This design was run with a modified .lib file in place of the original IHP SG13G2 PDK's. Gate delays, capacitances and power were changed (see the excerpt below), so these are not the results of the original IHP SG13G2. The PDK's .lef, .gds and wire RC files are unchanged.

## src/rtl/rdout_pkg.sv

```systemverilog
// Shared types and default constants for the CIM macro readout controller.
// Optional output ReLU clamp is enabled by defining RDOUT_RELU_EN.
package rdout_pkg;
  localparam int N_COL   = 64;
  localparam int MAC_DW  = 6;
  localparam int N_PHASE = 4;
  localparam int ADC_LAT = 2;
  localparam int ACC_DW  = MAC_DW + N_PHASE;

  typedef enum logic [2:0] {IDLE, SET, CONV, WAIT, SAMPLE, DONE} state_e;

  typedef logic signed [MAC_DW-1:0] mac_word_t;
  typedef logic signed [ACC_DW-1:0] acc_word_t;
endpackage

```

## src/rtl/rdout_acc_col.sv

```systemverilog
// One macro column: signed shift-accumulate of the per-phase ADC word.
// The sign plane subtracts its term so the sum is a two's-complement dot product.
module rdout_acc_col #(
  parameter int MAC_DW = 6,
  parameter int ACC_DW = 10,
  parameter int PW     = 2
) (
  input  logic                     clk,
  input  logic                     rst_n,
  input  logic                     clr_i,
  input  logic                     en_i,
  input  logic                     neg_i,
  input  logic [PW-1:0]            phase_i,
  input  logic signed [MAC_DW-1:0] din_i,
  output logic signed [ACC_DW-1:0] acc_o
);
  logic signed [ACC_DW-1:0] acc_q, acc_d, term;

  always_comb begin
    term  = ACC_DW'(din_i) <<< phase_i;
    acc_d = acc_q;
    if (clr_i)     acc_d = '0;
    else if (en_i) acc_d = neg_i ? acc_q - term : acc_q + term;
  end

  always_ff @(posedge clk or negedge rst_n) begin
    if (!rst_n) acc_q <= '0;
    else        acc_q <= acc_d;
  end

  assign acc_o = acc_q;
endmodule

```

## src/rtl/macro_rdout.sv

```systemverilog
// Sequencer and readout for one CIM macro: steps through bit-plane phases,
// accumulates column outputs, and hands the sums downstream (RDOUT_RELU_EN clamps negatives).
module macro_rdout #(
  parameter int MAC_DW  = rdout_pkg::MAC_DW,
  parameter int N_COL   = rdout_pkg::N_COL,
  parameter int N_PHASE = rdout_pkg::N_PHASE,
  parameter int ADC_LAT = rdout_pkg::ADC_LAT,
  parameter int ACC_DW  = MAC_DW + N_PHASE
) (
  input  logic                                 clk,
  input  logic                                 rst_n,
  input  logic                                 start,
  output logic                                 busy,
  output logic                                 mac_enable,
  output logic [1:0]                           mac_chs_ps,
  output logic                                 mac_adc,
  input  logic signed [N_COL-1:0][MAC_DW-1:0]  mac_dout,
  output logic                                 res_valid,
  input  logic                                 res_ready,
  output logic signed [N_COL-1:0][ACC_DW-1:0]  res_data
);
  import rdout_pkg::*;

  localparam int PW = (N_PHASE > 1) ? $clog2(N_PHASE) : 1;
  localparam int WW = (ADC_LAT > 1) ? $clog2(ADC_LAT) : 1;
  localparam logic [PW-1:0] P_LAST = PW'(N_PHASE - 1);
  localparam logic [WW-1:0] W_LAST = WW'(ADC_LAT - 1);

  state_e          state_q, state_d;
  logic [PW-1:0]   p_q, p_d;
  logic [WW-1:0]   wcnt_q, wcnt_d;
  logic            acc_clr, acc_en, acc_neg;
  logic [N_COL-1:0][ACC_DW-1:0] acc;

  always_ff @(posedge clk or negedge rst_n) begin
    if (!rst_n) begin
      state_q <= IDLE;
      p_q     <= '0;
      wcnt_q  <= '0;
    end else begin
      state_q <= state_d;
      p_q     <= p_d;
      wcnt_q  <= wcnt_d;
    end
  end

  always_comb begin
    state_d = state_q;
    p_d     = p_q;
    wcnt_d  = wcnt_q;
    unique case (state_q)
      IDLE:   if (start) begin state_d = SET; p_d = '0; end
      SET:    state_d = CONV;
      CONV:   begin state_d = WAIT; wcnt_d = '0; end
      WAIT:   begin
        wcnt_d = wcnt_q + 1'b1;
        if (wcnt_q == W_LAST) state_d = SAMPLE;
      end
      SAMPLE: if (p_q == P_LAST) state_d = DONE;
              else begin state_d = SET; p_d = p_q + 1'b1; end
      DONE:   if (res_ready) state_d = IDLE;
      default: state_d = IDLE;
    endcase
  end

  always_comb begin
    busy       = (state_q != IDLE);
    mac_enable = (state_q == SET) || (state_q == CONV) ||
                 (state_q == WAIT) || (state_q == SAMPLE);
    mac_chs_ps = mac_enable ? 2'(p_q) : 2'b00;
    mac_adc    = (state_q == CONV);
    res_valid  = (state_q == DONE);
  end

  assign acc_clr = (state_q == IDLE) && start;
  assign acc_en  = (state_q == SAMPLE);
  assign acc_neg = (p_q == P_LAST);

  for (genvar c = 0; c < N_COL; c++) begin : g_col
    rdout_acc_col #(.MAC_DW(MAC_DW), .ACC_DW(ACC_DW), .PW(PW)) u_col (
      .clk     (clk),
      .rst_n   (rst_n),
      .clr_i   (acc_clr),
      .en_i    (acc_en),
      .neg_i   (acc_neg),
      .phase_i (p_q),
      .din_i   (mac_dout[c]),
      .acc_o   (acc[c])
    );
`ifdef RDOUT_RELU_EN
    assign res_data[c] = acc[c][ACC_DW-1] ? '0 : acc[c];
`else
    assign res_data[c] = acc[c];
`endif
  end
endmodule

```

## config.mk

```make
export PLATFORM = ihp-sg13g2
export DESIGN_NAME = macro_rdout
export DESIGN_NICKNAME = d
export VERILOG_FILES = /design/src/rtl/rdout_pkg.sv /design/src/rtl/rdout_acc_col.sv /design/src/rtl/macro_rdout.sv
export SDC_FILE = /design/constraint.sdc
export NUM_CORES = 2
export LEC_CHECK = 0
export BUFFER_PORTS_ARGS = -buffer_cell sg13g2_buf_2
export CORE_MARGIN = 18
export CORE_UTILIZATION = 25
export CTS_BUF_LIST = sg13g2_buf_16
export CTS_CLUSTER_DIAMETER = 60
export DETAILED_ROUTE_END_ITERATION = 8
export GPL_TIMING_DRIVEN = 0
export LIB_FILES = /design/modified/sg13g2_stdcell_typ_1p20V_25C.lib
export PLACE_DENSITY = 0.42
export SLEW_MARGIN = 25
export SYNTH_ARGS = -nofsm -noshare
export SYNTH_HDL_FRONTEND = slang
export SYNTH_HIERARCHICAL = 1
export SYNTH_SLANG_ARGS = --single-unit
```

## constraint.sdc

```tcl
create_clock -name clk -period 13.9 [get_ports clk]
set_input_delay 0.695 -clock clk [delete_from_list [all_inputs] [get_ports clk]]
set_output_delay 0.695 -clock clk [all_outputs]
set_load 0.05 [all_outputs]
```

## ihp-sg13g2_excerpts/config.mk

```make
# Some lines of ihp-sg13g2/config.mk
# The design's config.mk overrides what is set with ?=.
export DONT_USE_CELLS += \
sg13g2_lgcp_1 \
sg13g2_sighold \
sg13g2_slgcp_1 \
sg13g2_dfrbp_2
export MIN_ROUTING_LAYER    ?= Metal2
export MAX_ROUTING_LAYER    ?= Metal5
```

## ihp-sg13g2_excerpts/tech.lef

```lef
# Some lines of ihp-sg13g2/lef/sg13g2_tech.lef
LAYER Metal1
  TYPE ROUTING ;
  DIRECTION HORIZONTAL ;
  PITCH 0.42 ;
  WIDTH 0.16 ;
END Metal1
LAYER Metal2
  TYPE ROUTING ;
  DIRECTION VERTICAL ;
  PITCH 0.48 ;
  WIDTH 0.20 ;
END Metal2
LAYER Metal3
  TYPE ROUTING ;
  DIRECTION HORIZONTAL ;
  PITCH 0.42 ;
  WIDTH 0.20 ;
END Metal3
LAYER Metal4
  TYPE ROUTING ;
  DIRECTION VERTICAL ;
  PITCH 0.48 ;
  WIDTH 0.20 ;
END Metal4
LAYER Metal5
  TYPE ROUTING ;
  DIRECTION HORIZONTAL ;
  PITCH 0.42 ;
  WIDTH 0.20 ;
END Metal5
# Some lines of ihp-sg13g2/lef/sg13g2_stdcell.lef
SITE CoreSite
  CLASS CORE ;
  SIZE 0.48 BY 3.78 ;
END CoreSite
```

## ihp-sg13g2_excerpts/setRC.tcl

```tcl
# Some lines of ihp-sg13g2/setRC.tcl
# kohm/um and pF/um, for estimates until the routed wires are extracted.
set_layer_rc -layer Metal2 -resistance 2.53519E-03 -capacitance 1.69121E-04
set_layer_rc -layer Metal3 -resistance 1.54329E-03 -capacitance 1.82832E-04
set_layer_rc -layer Metal4 -resistance 6.31424E-04 -capacitance 1.66454E-04
set_layer_rc -layer Metal5 -resistance 6.84051E-04 -capacitance 8.57431E-05
set_wire_rc -signal -resistance 2.07259E-03 -capacitance 1.73072E-04
set_wire_rc -clock -resistance 2.48603E-03 -capacitance 1.44812E-04
```

## ihp-sg13g2_excerpts/modified/cells.lib

```liberty
/* modified .lib (not the original values) */
/* Excerpt of the modified library that the flow read. It holds, for a selection of cell families,
   the type with the most instances after synthesis. Some cells of the worst setup path after
   synthesis are included. Delay tables are given for some arcs of that path, cut to the rows and
   columns near its slews and loads. Where several tables fit an arc's edges, the slowest sets its
   delay; tables that set no delay on this path are left out. Further tables are examples, with
   their first few index points only. Everything else is left out. */
/* /design/modified/sg13g2_stdcell_typ_1p20V_25C.lib (modified) */
library (sg13g2_stdcell_typ_1p20V_25C) {
  delay_model : table_lookup;
  capacitive_load_unit (1,pf);
  leakage_power_unit : "1pW";
  time_unit : "1ns";
  voltage_unit : "1V";
  input_threshold_pct_fall : 50;
  input_threshold_pct_rise : 50;
  nom_voltage : 1.2;
  output_threshold_pct_fall : 50;
  output_threshold_pct_rise : 50;
  slew_lower_threshold_pct_fall : 20;
  slew_lower_threshold_pct_rise : 20;
  slew_upper_threshold_pct_fall : 80;
  slew_upper_threshold_pct_rise : 80;
  power_lut_template (POWER_7x7ds1) {
    variable_1 : input_transition_time;
    variable_2 : total_output_net_capacitance;
  }
  lu_table_template (TIMING_DELAY_7x7ds1) {
    variable_1 : input_net_transition;
    variable_2 : total_output_net_capacitance;
  }
  power_lut_template (passive_POWER_7x1ds1) {
    variable_1 : input_transition_time;
  }
  cell (sg13g2_a21oi_1) {
    area : 9.072;
    cell_leakage_power : 239.257;
    pin (Y) {
      direction : "output";
      function : "!((A1*A2)+B1)";
      timing () {
        related_pin : "A2";
        timing_sense : negative_unate;
        timing_type : combinational;
        cell_rise (TIMING_DELAY_7x7ds1) {
          index_1 ("0.0186, 0.0966");
          index_2 ("0.001, 0.0234");
          values ( \
            "0.10055, 0.341205", \
            "0.152118, 0.401936" \
          );
        }
      }
    }
    pin (A1) {
      direction : "input";
      capacitance : 0.00259197;
    }
    pin (A2) {
      direction : "input";
      capacitance : 0.00262256;
    }
    pin (B1) {
      direction : "input";
      capacitance : 0.00247533;
    }
  }
  cell (sg13g2_and2_1) {
    area : 9.072;
    cell_leakage_power : 262.835;
    pin (X) {
      direction : "output";
      function : "(A*B)";
      timing () {
        related_pin : "A";
        timing_sense : positive_unate;
        timing_type : combinational;
        cell_rise (TIMING_DELAY_7x7ds1) {
          index_1 ("0.0186, 0.0966, 0.174");
          index_2 ("0.001, 0.0234, 0.039");
          values ( \
            "0.0861867, 0.175607, 0.232421", \
            "0.128033, 0.218719, 0.275434", \
            "0.155494, 0.247254, 0.304262" \
          );
        }
      }
    }
    pin (A) {
      direction : "input";
      capacitance : 0.00269511;
    }
    pin (B) {
      direction : "input";
      capacitance : 0.00268829;
    }
  }
  cell (sg13g2_buf_8) {
    area : 23.5872;
    cell_leakage_power : 1974.17;
    pin (X) {
      direction : "output";
      function : "A";
      timing () {
        related_pin : "A";
        timing_sense : positive_unate;
        timing_type : combinational;
        cell_fall (TIMING_DELAY_7x7ds1) {
          index_1 ("0.0186, 0.0966, 0.174");
          index_2 ("0.001, 0.1872");
          values ( \
            "0.126082, 0.257168", \
            "0.200396, 0.333902", \
            "0.249874, 0.387708" \
          );
        }
      }
    }
    pin (A) {
      direction : "input";
      capacitance : 0.00736657;
    }
  }
  cell (sg13g2_dfrbpq_1) {
    area : 48.9888;
    cell_leakage_power : 1281.4;
    pin (Q) {
      direction : "output";
      function : "IQ";
      timing () {
        related_pin : "CLK";
        timing_sense : non_unate;
        timing_type : rising_edge;
        cell_fall (TIMING_DELAY_7x7ds1) {
          index_1 ("0.0186, 0.0966, 0.174");
          index_2 ("0.001, 0.0234");
          values ( \
            "0.219085, 0.296948", \
            "0.272489, 0.350531", \
            "0.308391, 0.386392" \
          );
        }
      }
    }
    pin (CLK) {
      direction : "input";
      capacitance : 0.00321283;
      internal_power () {
        rise_power (passive_POWER_7x1ds1) {
          index_1 ("0.0186, 0.0966, 0.174");
          values ( \
            "0.0135876, 0.0131124, 0.0131449" \
          );
        }
      }
    }
    pin (D) {
      direction : "input";
      capacitance : 0.00164676;
    }
    pin (RESET_B) {
      direction : "input";
      capacitance : 0.00590053;
    }
    ff (IQ,IQN) {
      clear : "RESET_B'";
      clocked_on : "CLK";
      next_state : "D";
    }
  }
  cell (sg13g2_inv_1) {
    area : 5.4432;
    cell_leakage_power : 149.948;
    pin (Y) {
      direction : "output";
      function : "!(A)";
      timing () {
        related_pin : "A";
        timing_sense : negative_unate;
        timing_type : combinational;
        cell_fall (TIMING_DELAY_7x7ds1) {
          index_1 ("1.263, 2.5074");
          index_2 ("0.001, 0.0234, 0.039");
          values ( \
            "0.141134, 0.504813, 0.650942", \
            "0.182928, 0.684444, 0.896102" \
          );
        }
      }
    }
    pin (A) {
      direction : "input";
      capacitance : 0.00232263;
    }
  }
  cell (sg13g2_mux2_1) {
    area : 18.144;
    cell_leakage_power : 667.579;
    pin (X) {
      direction : "output";
      function : "(!S*A0)+(S*A1)";
      timing () {
        related_pin : "A0";
        timing_sense : positive_unate;
        timing_type : combinational;
        cell_rise (TIMING_DELAY_7x7ds1) {
          index_1 ("0.0966, 0.174");
          index_2 ("0.001, 0.0234");
          values ( \
            "0.176967, 0.286613", \
            "0.214313, 0.325339" \
          );
        }
      }
    }
    pin (A0) {
      direction : "input";
      capacitance : 0.00325324;
    }
    pin (A1) {
      direction : "input";
      capacitance : 0.00337499;
    }
    pin (S) {
      direction : "input";
      capacitance : 0.00590886;
    }
  }
  cell (sg13g2_nand2_1) {
    area : 7.2576;
    cell_leakage_power : 198.239;
    pin (Y) {
      direction : "output";
      function : "!(A*B)";
      timing () {
        related_pin : "A";
        timing_sense : negative_unate;
        timing_type : combinational;
        cell_rise (TIMING_DELAY_7x7ds1) {
          index_1 ("0.0186, 0.0966, 0.174");
          index_2 ("0.001, 0.0234, 0.039");
          values ( \
            "0.0306693, 0.117261, 0.17563", \
            "0.0590026, 0.174843, 0.235293", \
            "0.0731421, 0.220466, 0.288136" \
          );
        }
      }
    }
    pin (A) {
      direction : "input";
      capacitance : 0.00360741;
    }
    pin (B) {
      direction : "input";
      capacitance : 0.00372265;
    }
  }
  cell (sg13g2_nor2_1) {
    area : 7.2576;
    cell_leakage_power : 208.138;
    pin (Y) {
      direction : "output";
      function : "!(A+B)";
      timing () {
        related_pin : "B";
        timing_sense : negative_unate;
        timing_type : combinational;
        cell_rise (TIMING_DELAY_7x7ds1) {
          index_1 ("0.0186, 0.0966, 0.174");
          index_2 ("0.18, 0.3");
          values ( \
            "1.18519, 1.95023", \
            "1.22612, 1.99136", \
            "1.2654, 2.02935" \
          );
        }
      }
      internal_power () {
        related_pin : "B";
        rise_power (POWER_7x7ds1) {
          index_1 ("0.0186, 0.0966, 0.174");
          index_2 ("0.001, 0.0234, 0.039");
          values ( \
            "0.00227585, 0.00270153, 0.00270408", \
            "0.00219086, 0.00244346, 0.00247965", \
            "0.00234786, 0.00242092, 0.00244032" \
          );
        }
      }
    }
    pin (A) {
      direction : "input";
      capacitance : 0.00340556;
    }
    pin (B) {
      direction : "input";
      capacitance : 0.00326935;
    }
  }
  cell (sg13g2_o21ai_1) {
    area : 9.072;
    cell_leakage_power : 164.632;
    pin (Y) {
      direction : "output";
      function : "!((A1+A2)*B1)";
      timing () {
        related_pin : "B1";
        timing_sense : negative_unate;
        timing_type : combinational;
        when : "(!A1 * A2)";
        cell_fall (TIMING_DELAY_7x7ds1) {
          index_1 ("0.174, 0.3294, 0.6408");
          index_2 ("0.001, 0.0234, 0.039");
          values ( \
            "0.101018, 0.321826, 0.434669", \
            "0.123895, 0.406144, 0.538285", \
            "0.153402, 0.527757, 0.695764" \
          );
        }
      }
    }
    pin (A1) {
      direction : "input";
      capacitance : 0.00418072;
    }
    pin (A2) {
      direction : "input";
      capacitance : 0.00414234;
    }
    pin (B1) {
      direction : "input";
      capacitance : 0.00397994;
    }
  }
  cell (sg13g2_or2_1) {
    area : 9.072;
    cell_leakage_power : 148.215;
    pin (X) {
      direction : "output";
      function : "(A+B)";
    }
    pin (A) {
      direction : "input";
      capacitance : 0.00254281;
    }
    pin (B) {
      direction : "input";
      capacitance : 0.00236603;
    }
  }
  cell (sg13g2_or2_2) {
    area : 10.8864;
    pin (X) {
      direction : "output";
      function : "(A+B)";
      timing () {
        related_pin : "A";
        timing_sense : positive_unate;
        timing_type : combinational;
        cell_fall (TIMING_DELAY_7x7ds1) {
          index_1 ("0.0186, 0.0966");
          index_2 ("0.001, 0.0468, 0.078");
          values ( \
            "0.15674, 0.258723, 0.30759", \
            "0.196593, 0.299255, 0.348562" \
          );
        }
      }
    }
    pin (A) {
      direction : "input";
      capacitance : 0.00252977;
    }
    pin (B) {
      direction : "input";
      capacitance : 0.00235214;
    }
  }
  cell (sg13g2_xnor2_1) {
    area : 14.5152;
    cell_leakage_power : 284.36;
    pin (Y) {
      direction : "output";
      function : "!(A^B)";
      timing () {
        related_pin : "A";
        timing_sense : non_unate;
        timing_type : combinational;
        cell_rise (TIMING_DELAY_7x7ds1) {
          index_1 ("0.0186, 0.0966, 0.174");
          index_2 ("0.001, 0.0234");
          values ( \
            "0.097369, 0.333683", \
            "0.146669, 0.391264", \
            "0.177294, 0.440997" \
          );
        }
      }
      internal_power () {
        related_pin : "B";
        rise_power (POWER_7x7ds1) {
          index_1 ("0.0186, 0.0966, 0.174");
          index_2 ("0.001, 0.0234");
          values ( \
            "0.00803421, 0.00800082", \
            "0.00769364, 0.00785287", \
            "0.00769928, 0.00786695" \
          );
        }
      }
    }
    pin (A) {
      direction : "input";
      capacitance : 0.00489096;
    }
    pin (B) {
      direction : "input";
      capacitance : 0.00442683;
    }
  }
}
```

(results with the modified .lib)
After elaboration in Yosys (flattened, before gate mapping)
Index checks and enable logic that the tools add are counted.
{"block": "totals", "inputBits": 388, "ff_bits": 646, "output_inout_bits": 646}
{"block": "classes", "n_shift": 64, "muxes": 202, "reduce_logical": 11, "add_sub_neg": 130, "n_eq_ne": 10}
{"operator": "two-way mux 10 bit", "n": 192}
{"operator": "adder 10 bit", "n": 64}
{"operator": "<<< shifter 6 x 2 -> 10 bit", "n": 64}
{"operator": "subtractor 10 bit", "n": 64}
{"operator": "case mux 3 bit (6 select lines)", "n": 1}
{"operator": "two-way mux 3 bit", "n": 4}
{"operator": "== test 3 x 2 -> 1 bit, second input constant", "n": 2}
{"operator": "== test 3 bit, second input constant", "n": 2}
{"operator": "two-way mux 2 bit", "n": 3}
{"operator": "inequality test 2 bit, second input constant", "n": 3}
{"operator": "AND reduction 3 bit", "n": 2}
{"operator": "nonzero test 2 bit", "n": 3}
{"operator": "case mux 2 bit (2 select lines)", "n": 1}
{"operator": "== test 3 x 1 -> 1 bit, second input constant", "n": 1}
{"operator": "logical NOT 3 bit", "n": 1}
{"operator": "logical OR 1 bit", "n": 3}
{"operator": "nonzero test 3 bit", "n": 1}
{"operator": "adder 2 x 1 -> 2 bit, second input constant", "n": 1}
{"operator": "== test 2 bit, second input constant", "n": 1}
{"operator": "inequality test 2 x 1 -> 1 bit, second input constant", "n": 1}
{"operator": "case mux 1 bit (2 select lines)", "n": 1}
{"operator": "adder 1 bit, second input constant", "n": 1}
{"operator": "logical AND 1 bit", "n": 1}

Depth between registers and ports, before layout
{"block": "depth", "depth_word": 5, "mapped_depth": 14}

Hierarchy
The synthesis kept the hierarchy.
{"mod": "rdout_acc_col", "n_inst": 64, "seq_area_each_um2": 489.9, "area_per_inst_um2": 2447.6, "cells_per_inst": 192}
{"mod": "macro_rdout", "n_inst": 1, "seq_area_each_um2": 293.9, "area_per_inst_um2": 673.1, "cells_per_inst": 43}

Least setup slack after synthesis
No wires, ideal clock.
{"block": "synth_timing", "kind": "register to register", "start": "register state_q[0]", "end": "register g_col[0].u_col.acc_q[9]", "path_slack_ps": 1516, "path_stages_with_launch": 11, "setup_ps": 218, "synth_period_minus_slack_ps": 12384, "t_required_ps": 13682, "arrival_time_ps": 12166, "path_cell_list": "dfrbpq_1 > buf_8 > or2_2 > nor2_1 > inv_1 > nor2_1 > o21ai_1 > nor4_1 > mux2_1 > o21ai_1 > a21oi_1"}
{"block": "synth_between", "elab_cells_between_ends": 5, "cone_classes": "eq/ne (1); mux (1); reduce/logical (3)"}
{"element": "start, declared", "line_no": "macro_rdout.sv:29", "text": "state_e state_q, state_d;"}
{"element": "start signal, assigned", "line_no": "macro_rdout.sv:41", "text": "state_q <= state_d;"}
{"element": "== test 3 bit", "line_no": "macro_rdout.sv:76", "text": "assign acc_en = (state_q == SAMPLE);"}
{"element": "net acc_en", "line_no": "macro_rdout.sv:32", "text": "logic acc_clr, acc_en, acc_neg;"}
{"element": "nonzero test 2 bit (no line)"}
{"element": "end signal, assigned", "line_no": "rdout_acc_col.sv:27", "text": "if (!rst_n) acc_q <= '0;"}
{"element": "end signal, assigned", "line_no": "rdout_acc_col.sv:28", "text": "else acc_q <= acc_d;"}
{"element": "end, declared", "line_no": "rdout_acc_col.sv:17", "text": "logic signed [ACC_DW-1:0] acc_q, acc_d, term;"}
The timed path passes the listed nets, and every way through them passes these cells.
A chain may end at the register's enable or synchronous reset.

Worst setup path in the final report
{"block": "layout_timing", "start": "register p_q[1]", "end": "register g_col[18].u_col.acc_q[9]"}
{"block": "layout_between", "elab_cells_between_ends": 7, "cone_classes": "add/sub (2); eq/ne (1); shift (1); mux (3)"}
{"element": "start, declared", "line_no": "macro_rdout.sv:30", "text": "logic [PW-1:0] p_q, p_d;"}
{"element": "start signal, assigned", "line_no": "macro_rdout.sv:42", "text": "p_q <= p_d;"}
{"element": "== test 2 bit", "line_no": "macro_rdout.sv:77", "text": "assign acc_neg = (p_q == P_LAST);"}
{"element": "net acc_neg", "line_no": "macro_rdout.sv:32"}
{"element": "two-way mux 10 bit (2 in a row)", "line_no": "rdout_acc_col.sv:23", "text": "else if (en_i) acc_d = neg_i ? acc_q - term : acc_q + term;"}
{"element": "two-way mux 10 bit", "line_no": "rdout_acc_col.sv:22", "text": "if (clr_i) acc_d = '0;"}
{"element": "end signal, assigned", "line_no": "rdout_acc_col.sv:27"}
{"element": "end signal, assigned", "line_no": "rdout_acc_col.sv:28"}
{"element": "end, declared", "line_no": "rdout_acc_col.sv:17"}
The timed path passes the listed nets, and every way through them passes these cells. The select of a mux whose other input is x is not followed.

Use of the excerpt's cells after synthesis
{"cell": "nor2_1", "n": 1411, "area_um2": 10240.5}
{"cell": "nand2_1", "n": 898, "area_um2": 6517.3}
{"cell": "xnor2_1", "n": 833, "area_um2": 12091.2}
{"cell": "o21ai_1", "n": 708, "area_um2": 6423.0}
{"cell": "dfrbpq_1", "n": 646, "area_um2": 31646.8}
{"cell": "a21oi_1", "n": 642, "area_um2": 5824.2}
{"cell": "or2_1", "n": 576, "area_um2": 5225.5}
{"cell": "inv_1", "n": 515, "area_um2": 2803.2}
{"cell": "mux2_1", "n": 385, "area_um2": 6985.4}
{"cell": "and2_1", "n": 324, "area_um2": 2939.3}
{"cell": "buf_8", "n": 322, "area_um2": 7595.1}
{"cell": "or2_2", "n": 65, "area_um2": 707.6}
{"cell": "other types (22)", "n": 5006, "area_um2": 58317.2}
{"cell": "total", "n": 12331, "area_um2": 157316.3}

Cell delays on the worst setup path before layout
No wires, ideal clock.
{"block": "synth_launch", "kind": "register to register", "launch_clk_at_ns": 0.0000}
{"cell": "dfrbpq_1", "arc": "CLK -> Q", "edges": "rise -> fall", "input_transition_ns": 0.0000, "fanout": 1, "load_cap_pF": 0.0072, "arc_delay_ns": 0.2280}
{"cell": "buf_8", "arc": "A -> X", "edges": "fall -> fall", "input_transition_ns": 0.0460, "fanout": 9, "load_cap_pF": 0.0296, "arc_delay_ns": 0.1725}
{"cell": "or2_2", "arc": "A -> X", "edges": "fall -> fall", "input_transition_ns": 0.0550, "fanout": 3, "load_cap_pF": 0.0112, "arc_delay_ns": 0.1980}
{"cell": "nor2_1", "arc": "B -> Y", "edges": "fall -> rise", "input_transition_ns": 0.0596, "fanout": 384, "load_cap_pF": 1.3505, "arc_delay_ns": 8.6703}
{"cell": "inv_1", "arc": "A -> Y", "edges": "rise -> fall", "input_transition_ns": 12.0622, "fanout": 6, "load_cap_pF": 0.0204, "arc_delay_ns": 1.8580}
{"cell": "nor2_1", "arc": "A -> Y", "edges": "fall -> rise", "input_transition_ns": 2.0955, "fanout": 1, "load_cap_pF": 0.0041, "arc_delay_ns": 0.2397}
{"cell": "o21ai_1", "arc": "B1 -> Y", "edges": "rise -> fall", "input_transition_ns": 0.2746, "fanout": 1, "load_cap_pF": 0.0031, "arc_delay_ns": 0.1399}
{"cell": "nor4_1", "arc": "D -> Y", "edges": "fall -> rise", "input_transition_ns": 0.1355, "fanout": 1, "load_cap_pF": 0.0033, "arc_delay_ns": 0.1482}
{"cell": "mux2_1", "arc": "A0 -> X", "edges": "rise -> rise", "input_transition_ns": 0.1545, "fanout": 2, "load_cap_pF": 0.0069, "arc_delay_ns": 0.2342}
{"cell": "o21ai_1", "arc": "A1 -> Y", "edges": "rise -> fall", "input_transition_ns": 0.0973, "fanout": 1, "load_cap_pF": 0.0026, "arc_delay_ns": 0.1307}
{"cell": "a21oi_1", "arc": "A2 -> Y", "edges": "fall -> rise", "input_transition_ns": 0.0773, "fanout": 1, "load_cap_pF": 0.0016, "arc_delay_ns": 0.1464}
{"block": "synth_capture", "arrival_time_ns": 12.1659, "t_required_ns": 13.6822, "path_slack_ns": 1.5164}

(results with the modified .lib)
==> results <==
- The cell sitting at the root of the clock tree is a sg13g2_buf_16.
- The mean area per synthesized cell is 12.8 um2.
- The routed length on Metal2 is 248 mm.
- The Metal3 wire length is 227 mm.
- The setup TNS after final layout is 0 ns.
- For this block, the routed nets add up to 487 mm of wire.
- Between clock sinks in the finished design, the worst skew comes to 0.0333 ns.
- The final period utilization is 73.5%.
- The multi-input combinational cells in the finished layout cover a total of 0.111 mm2.
- The critical path start-end classification is flip-flop to flip-flop.
- At the worst endpoint, the required time is 14.64 ns.
- The tool flagged a number of max-cap violations equal to 0.
- Setup slack on the worst reg-to-reg path comes out at 3.69 ns.
- The pin slew with the least headroom to its limit is 1.03 ns.
- For this design the static power due to leakage is 61800 nW.
- The share of the core filled with cells is 29.3%.
- In this run the number of H-tree levels came out at 5.
- The clock tree from TritonCTS is done.
- Across the placement rows, the number of tap cells is 0.
- Cells with a size suffix above 1 make up 18.4% of the layout.
- The clock slew seen by the registers of the worst setup and hold paths is 0.05 ns.
- The number of pins with negative max-slew slack in the final report is 0.
- In this run the power density over the cells is 90.5 mW/mm2.
- The overall die height is 829 um.
- The number of nets in the layout is 14621.
- The post-synthesis register bit count is 646.
- The worst-case clock buffer depth is 4.
- The mapped cell area is 0.157 mm2.
- The via count of the first global-routing pass is 92154.
- The final-report hold violation count is 0.
- The floorplan step defined a die boundary enclosing 0.688 mm2.
- The initial antenna violation count is 36.
- The arrival time at the worst endpoint is 10.95 ns.
- STA classifies the critical path endpoint as a flip-flop.
- The worst-skew pair later-pin latency is 1.00 ns.
- The per-cell routed wire length is 33.8 um.
- The area growth from synthesis to layout is 16.6%.
- For this design the top-level I/O count stands at 1034.
- Once layout is done, the placed cells without fillers occupy 0.183 mm2.
- Setup violations remaining at the end of the flow were counted as 0.
- After clock tree synthesis, the setup repair step added 0 buffers.
- The horizontal die dimension is 829 um.
- The synthesized netlist contains 34 unique library cells.
- Counting instances, the worst hold path has a depth of 6.
- Yosys printed 67 warnings.
- VDD sags by at most 0.00591 V.
- The total number of placement rows is 209.
- The worst pin sits at a relative slew slack of 58.8%.
- The clock period minus final worst setup slack is 10.21 ns.
- The type of the tightest min-delay check is input port to flip-flop.
- The global placement routability congestion is 0.537.
- The path depth of the worst reg2reg path is 23.
- Global routing used 8.75% of the available tracks.
- The max-fanout violation count is 2.
- The first-pass iteration count of the detailed router is 5.
- The via count is 90076.
- Setup repair after global routing left no endpoint under its margin.
- The proportion of synthesized chip area in sequential cells is 20.1%.
- The layout has 43401 filler cells.
- In this run, the number of DRC markers left after iteration 0 of detailed routing was 4888.
- Leaving out fill and tap cells, the most frequent cell in the layout is sg13g2_nor2_1.
- The number of nets handed over by synthesis was 12719.
- The post-route antenna net violation count is 0.
- Summed over all nets, wire length on Metal4 after detailed routing comes to 12.0 mm.
- The worst setup path is launched from a flip-flop.
- In the layout the commonest cells are 1411 x sg13g2_nor2_1, 1035 x sg13g2_buf_2, 898 x sg13g2_nand2_1.
- The wire-length estimate of the detail-placed layout is 402 mm.
- The placeable core region is 0.626 mm2.
- The flow ran to the end, but the final reports show violations.
- The average via count per standard cell is 6.26.
- Once the floorplan was initialized, standard cells occupied 25.1% of the core.
- Counting the buffers created by CTS gives 223.
- For this run, design rule violations remaining after detail routing come to 0.
- The tree built by TritonCTS fans out to 646 sinks.
- Entering global routing, the biggest net connects 9 pins.
- Of all nets on the critical path, the largest fanout is 8.
- After global routing the overflow that remains totals 0.
- Registers take 0.0316 mm2.
- Among all flip-flop cells after synthesis, the most frequent one is sg13g2_dfrbpq_1.
- Synthesis produced 12331 cells.
- The first global-routing pass estimated 708 mm of wire.
- The post-detailed-placement cell area is 0.171 mm2.
- The maximum clock frequency is 97.9 MHz.
- The number of buffers added on ports is 969.
- The final reports fail on fanout limit.
## registers in the layout, indices dropped and copies added, names as in the netlist
register and cells:
g_col.u_col/acc_o 640, state_q 3, p_q 2, wcnt_q 1
## stage by stage
stage	hold WS, ns	std cells	total power [mW]	setup WS [ns]
after floorplan	0.505	12331	11.0	1.52
after global placement	0.505	13300	14.9	-17.50
after detailed placement	0.502	14006	12.0	2.22
after CTS	0.0348	14378	16.7	2.14
after global routing	0.0596	14384	17.5	1.50
final	0.349	14391	16.6	3.69
## timing repair
action	CTS	global route
gates resized for setup	0	0
hold endpoints to repair	2	0
hold buffers	2	0
## cell type report
type	count	share of cell area, %
Inverter	643	2.03
Multi-Input combinational cell	10464	60.5
Clock buffer	243	6.01
Clock inverter	127	0.548
Buffer	578	5.98
Sequential cell	646	17.3
Antenna cell	13	0.0386
Timing Repair Buffer	1677	7.64
## layer usage
metal   vias up  global-route usage, %  part of all wire (%)
Metal5        -                      0                 0.049
Metal3     1303                   15.0                    47
Metal4       44                  0.237                   2.5
Metal1    47001                      -                     -
Metal2    41728                   20.2                    51
## synthesized netlist by cell type, types with 65 or more instances
cell type,number,area [um2]
sg13g2_a21oi_2,256,3720
sg13g2_mux2_1,385,6990
sg13g2_buf_4,128,1860
sg13g2_xnor2_1,833,12100
sg13g2_nand2b_1,513,4650
sg13g2_a221oi_1,321,4660
sg13g2_buf_8,322,7600
sg13g2_nand3b_1,129,1640
sg13g2_or3_1,128,1630
sg13g2_mux2_2,256,5110
sg13g2_xor2_1,320,4640
sg13g2_nor2b_1,580,5260
sg13g2_nand3_1,643,5830
sg13g2_inv_2,128,929
sg13g2_nand2_1,898,6520
sg13g2_nor4_1,256,2790
sg13g2_a22oi_1,128,1390
sg13g2_a21oi_1,642,5820
sg13g2_a21o_1,385,4890
sg13g2_dfrbpq_1,646,31600
sg13g2_or2_2,65,708
sg13g2_nor3_1,513,4650
sg13g2_or2_1,576,5230
sg13g2_o21ai_1,708,6420
sg13g2_nor2_1,1411,10200
sg13g2_inv_1,515,2800
sg13g2_and2_1,324,2940
## path summary, 6_finish.rpt
kind,from,to
min in group asynchronous,rst_n,g_col[25].u_col/acc_o[8]$_DFFE_PN0P_
worst max-delay path,p_q[1]$_DFFE_PN0P_,g_col[18].u_col/acc_o[9]$_DFFE_PN0P_
worst min register to register,g_col[22].u_col/acc_o[2]$_DFFE_PN0P_,g_col[22].u_col/acc_o[2]$_DFFE_PN0P_
max in group asynchronous,rst_n,g_col[15].u_col/acc_o[9]$_DFFE_PN0P_
worst max register to register,p_q[1]$_DFFE_PN0P_,g_col[18].u_col/acc_o[9]$_DFFE_PN0P_
worst min-delay path,mac_dout[175],g_col[29].u_col/acc_o[1]$_DFFE_PN0P_
## logic make-up after synthesis
kind of cell | Yosys count | share of synthesized area, %
and+or+nand+nor | 6230 | 35.1
AOI/OAI and AO/OA | 2440 | 17.1
buffers and inverters | 1221 | 9.34
xor gates and xnor gates | 1153 | 10.6
DFF | 646 | 20.1
muxes | 641 | 7.69
## worst max-delay path, cell delays in order (launching register included)
cell and delay [ns]:
sg13g2_dfrbpq_1 0.25, sg13g2_buf_1 0.81, sg13g2_buf_1 0.85, sg13g2_buf_1 0.73, sg13g2_buf_1 0.82, sg13g2_and2_1 0.34, sg13g2_buf_2 0.41, sg13g2_buf_8 0.42
sg13g2_buf_1 0.63, sg13g2_buf_1 0.98, sg13g2_buf_4 0.65, sg13g2_buf_8 0.24, sg13g2_buf_1 0.34, sg13g2_inv_1 0.21, sg13g2_nand3_1 0.15, sg13g2_nand3_1 0.24
sg13g2_nand3_1 0.19, sg13g2_a21oi_1 0.18, sg13g2_or4_2 0.40, sg13g2_a221oi_1 0.27, sg13g2_nor3_1 0.20, sg13g2_o21ai_1 0.28, sg13g2_o21ai_1 0.15, sg13g2_a21oi_1 0.17
## power by group
group	internal [mW]	total [mW]	switching (mW)
clock	3.63	4.71	1.03
sequential	4.06	4.54	0.479
combinational	3.19	7.35	4.15
total	10.9	16.6	5.66
Power figures use the tool's default switching activity.
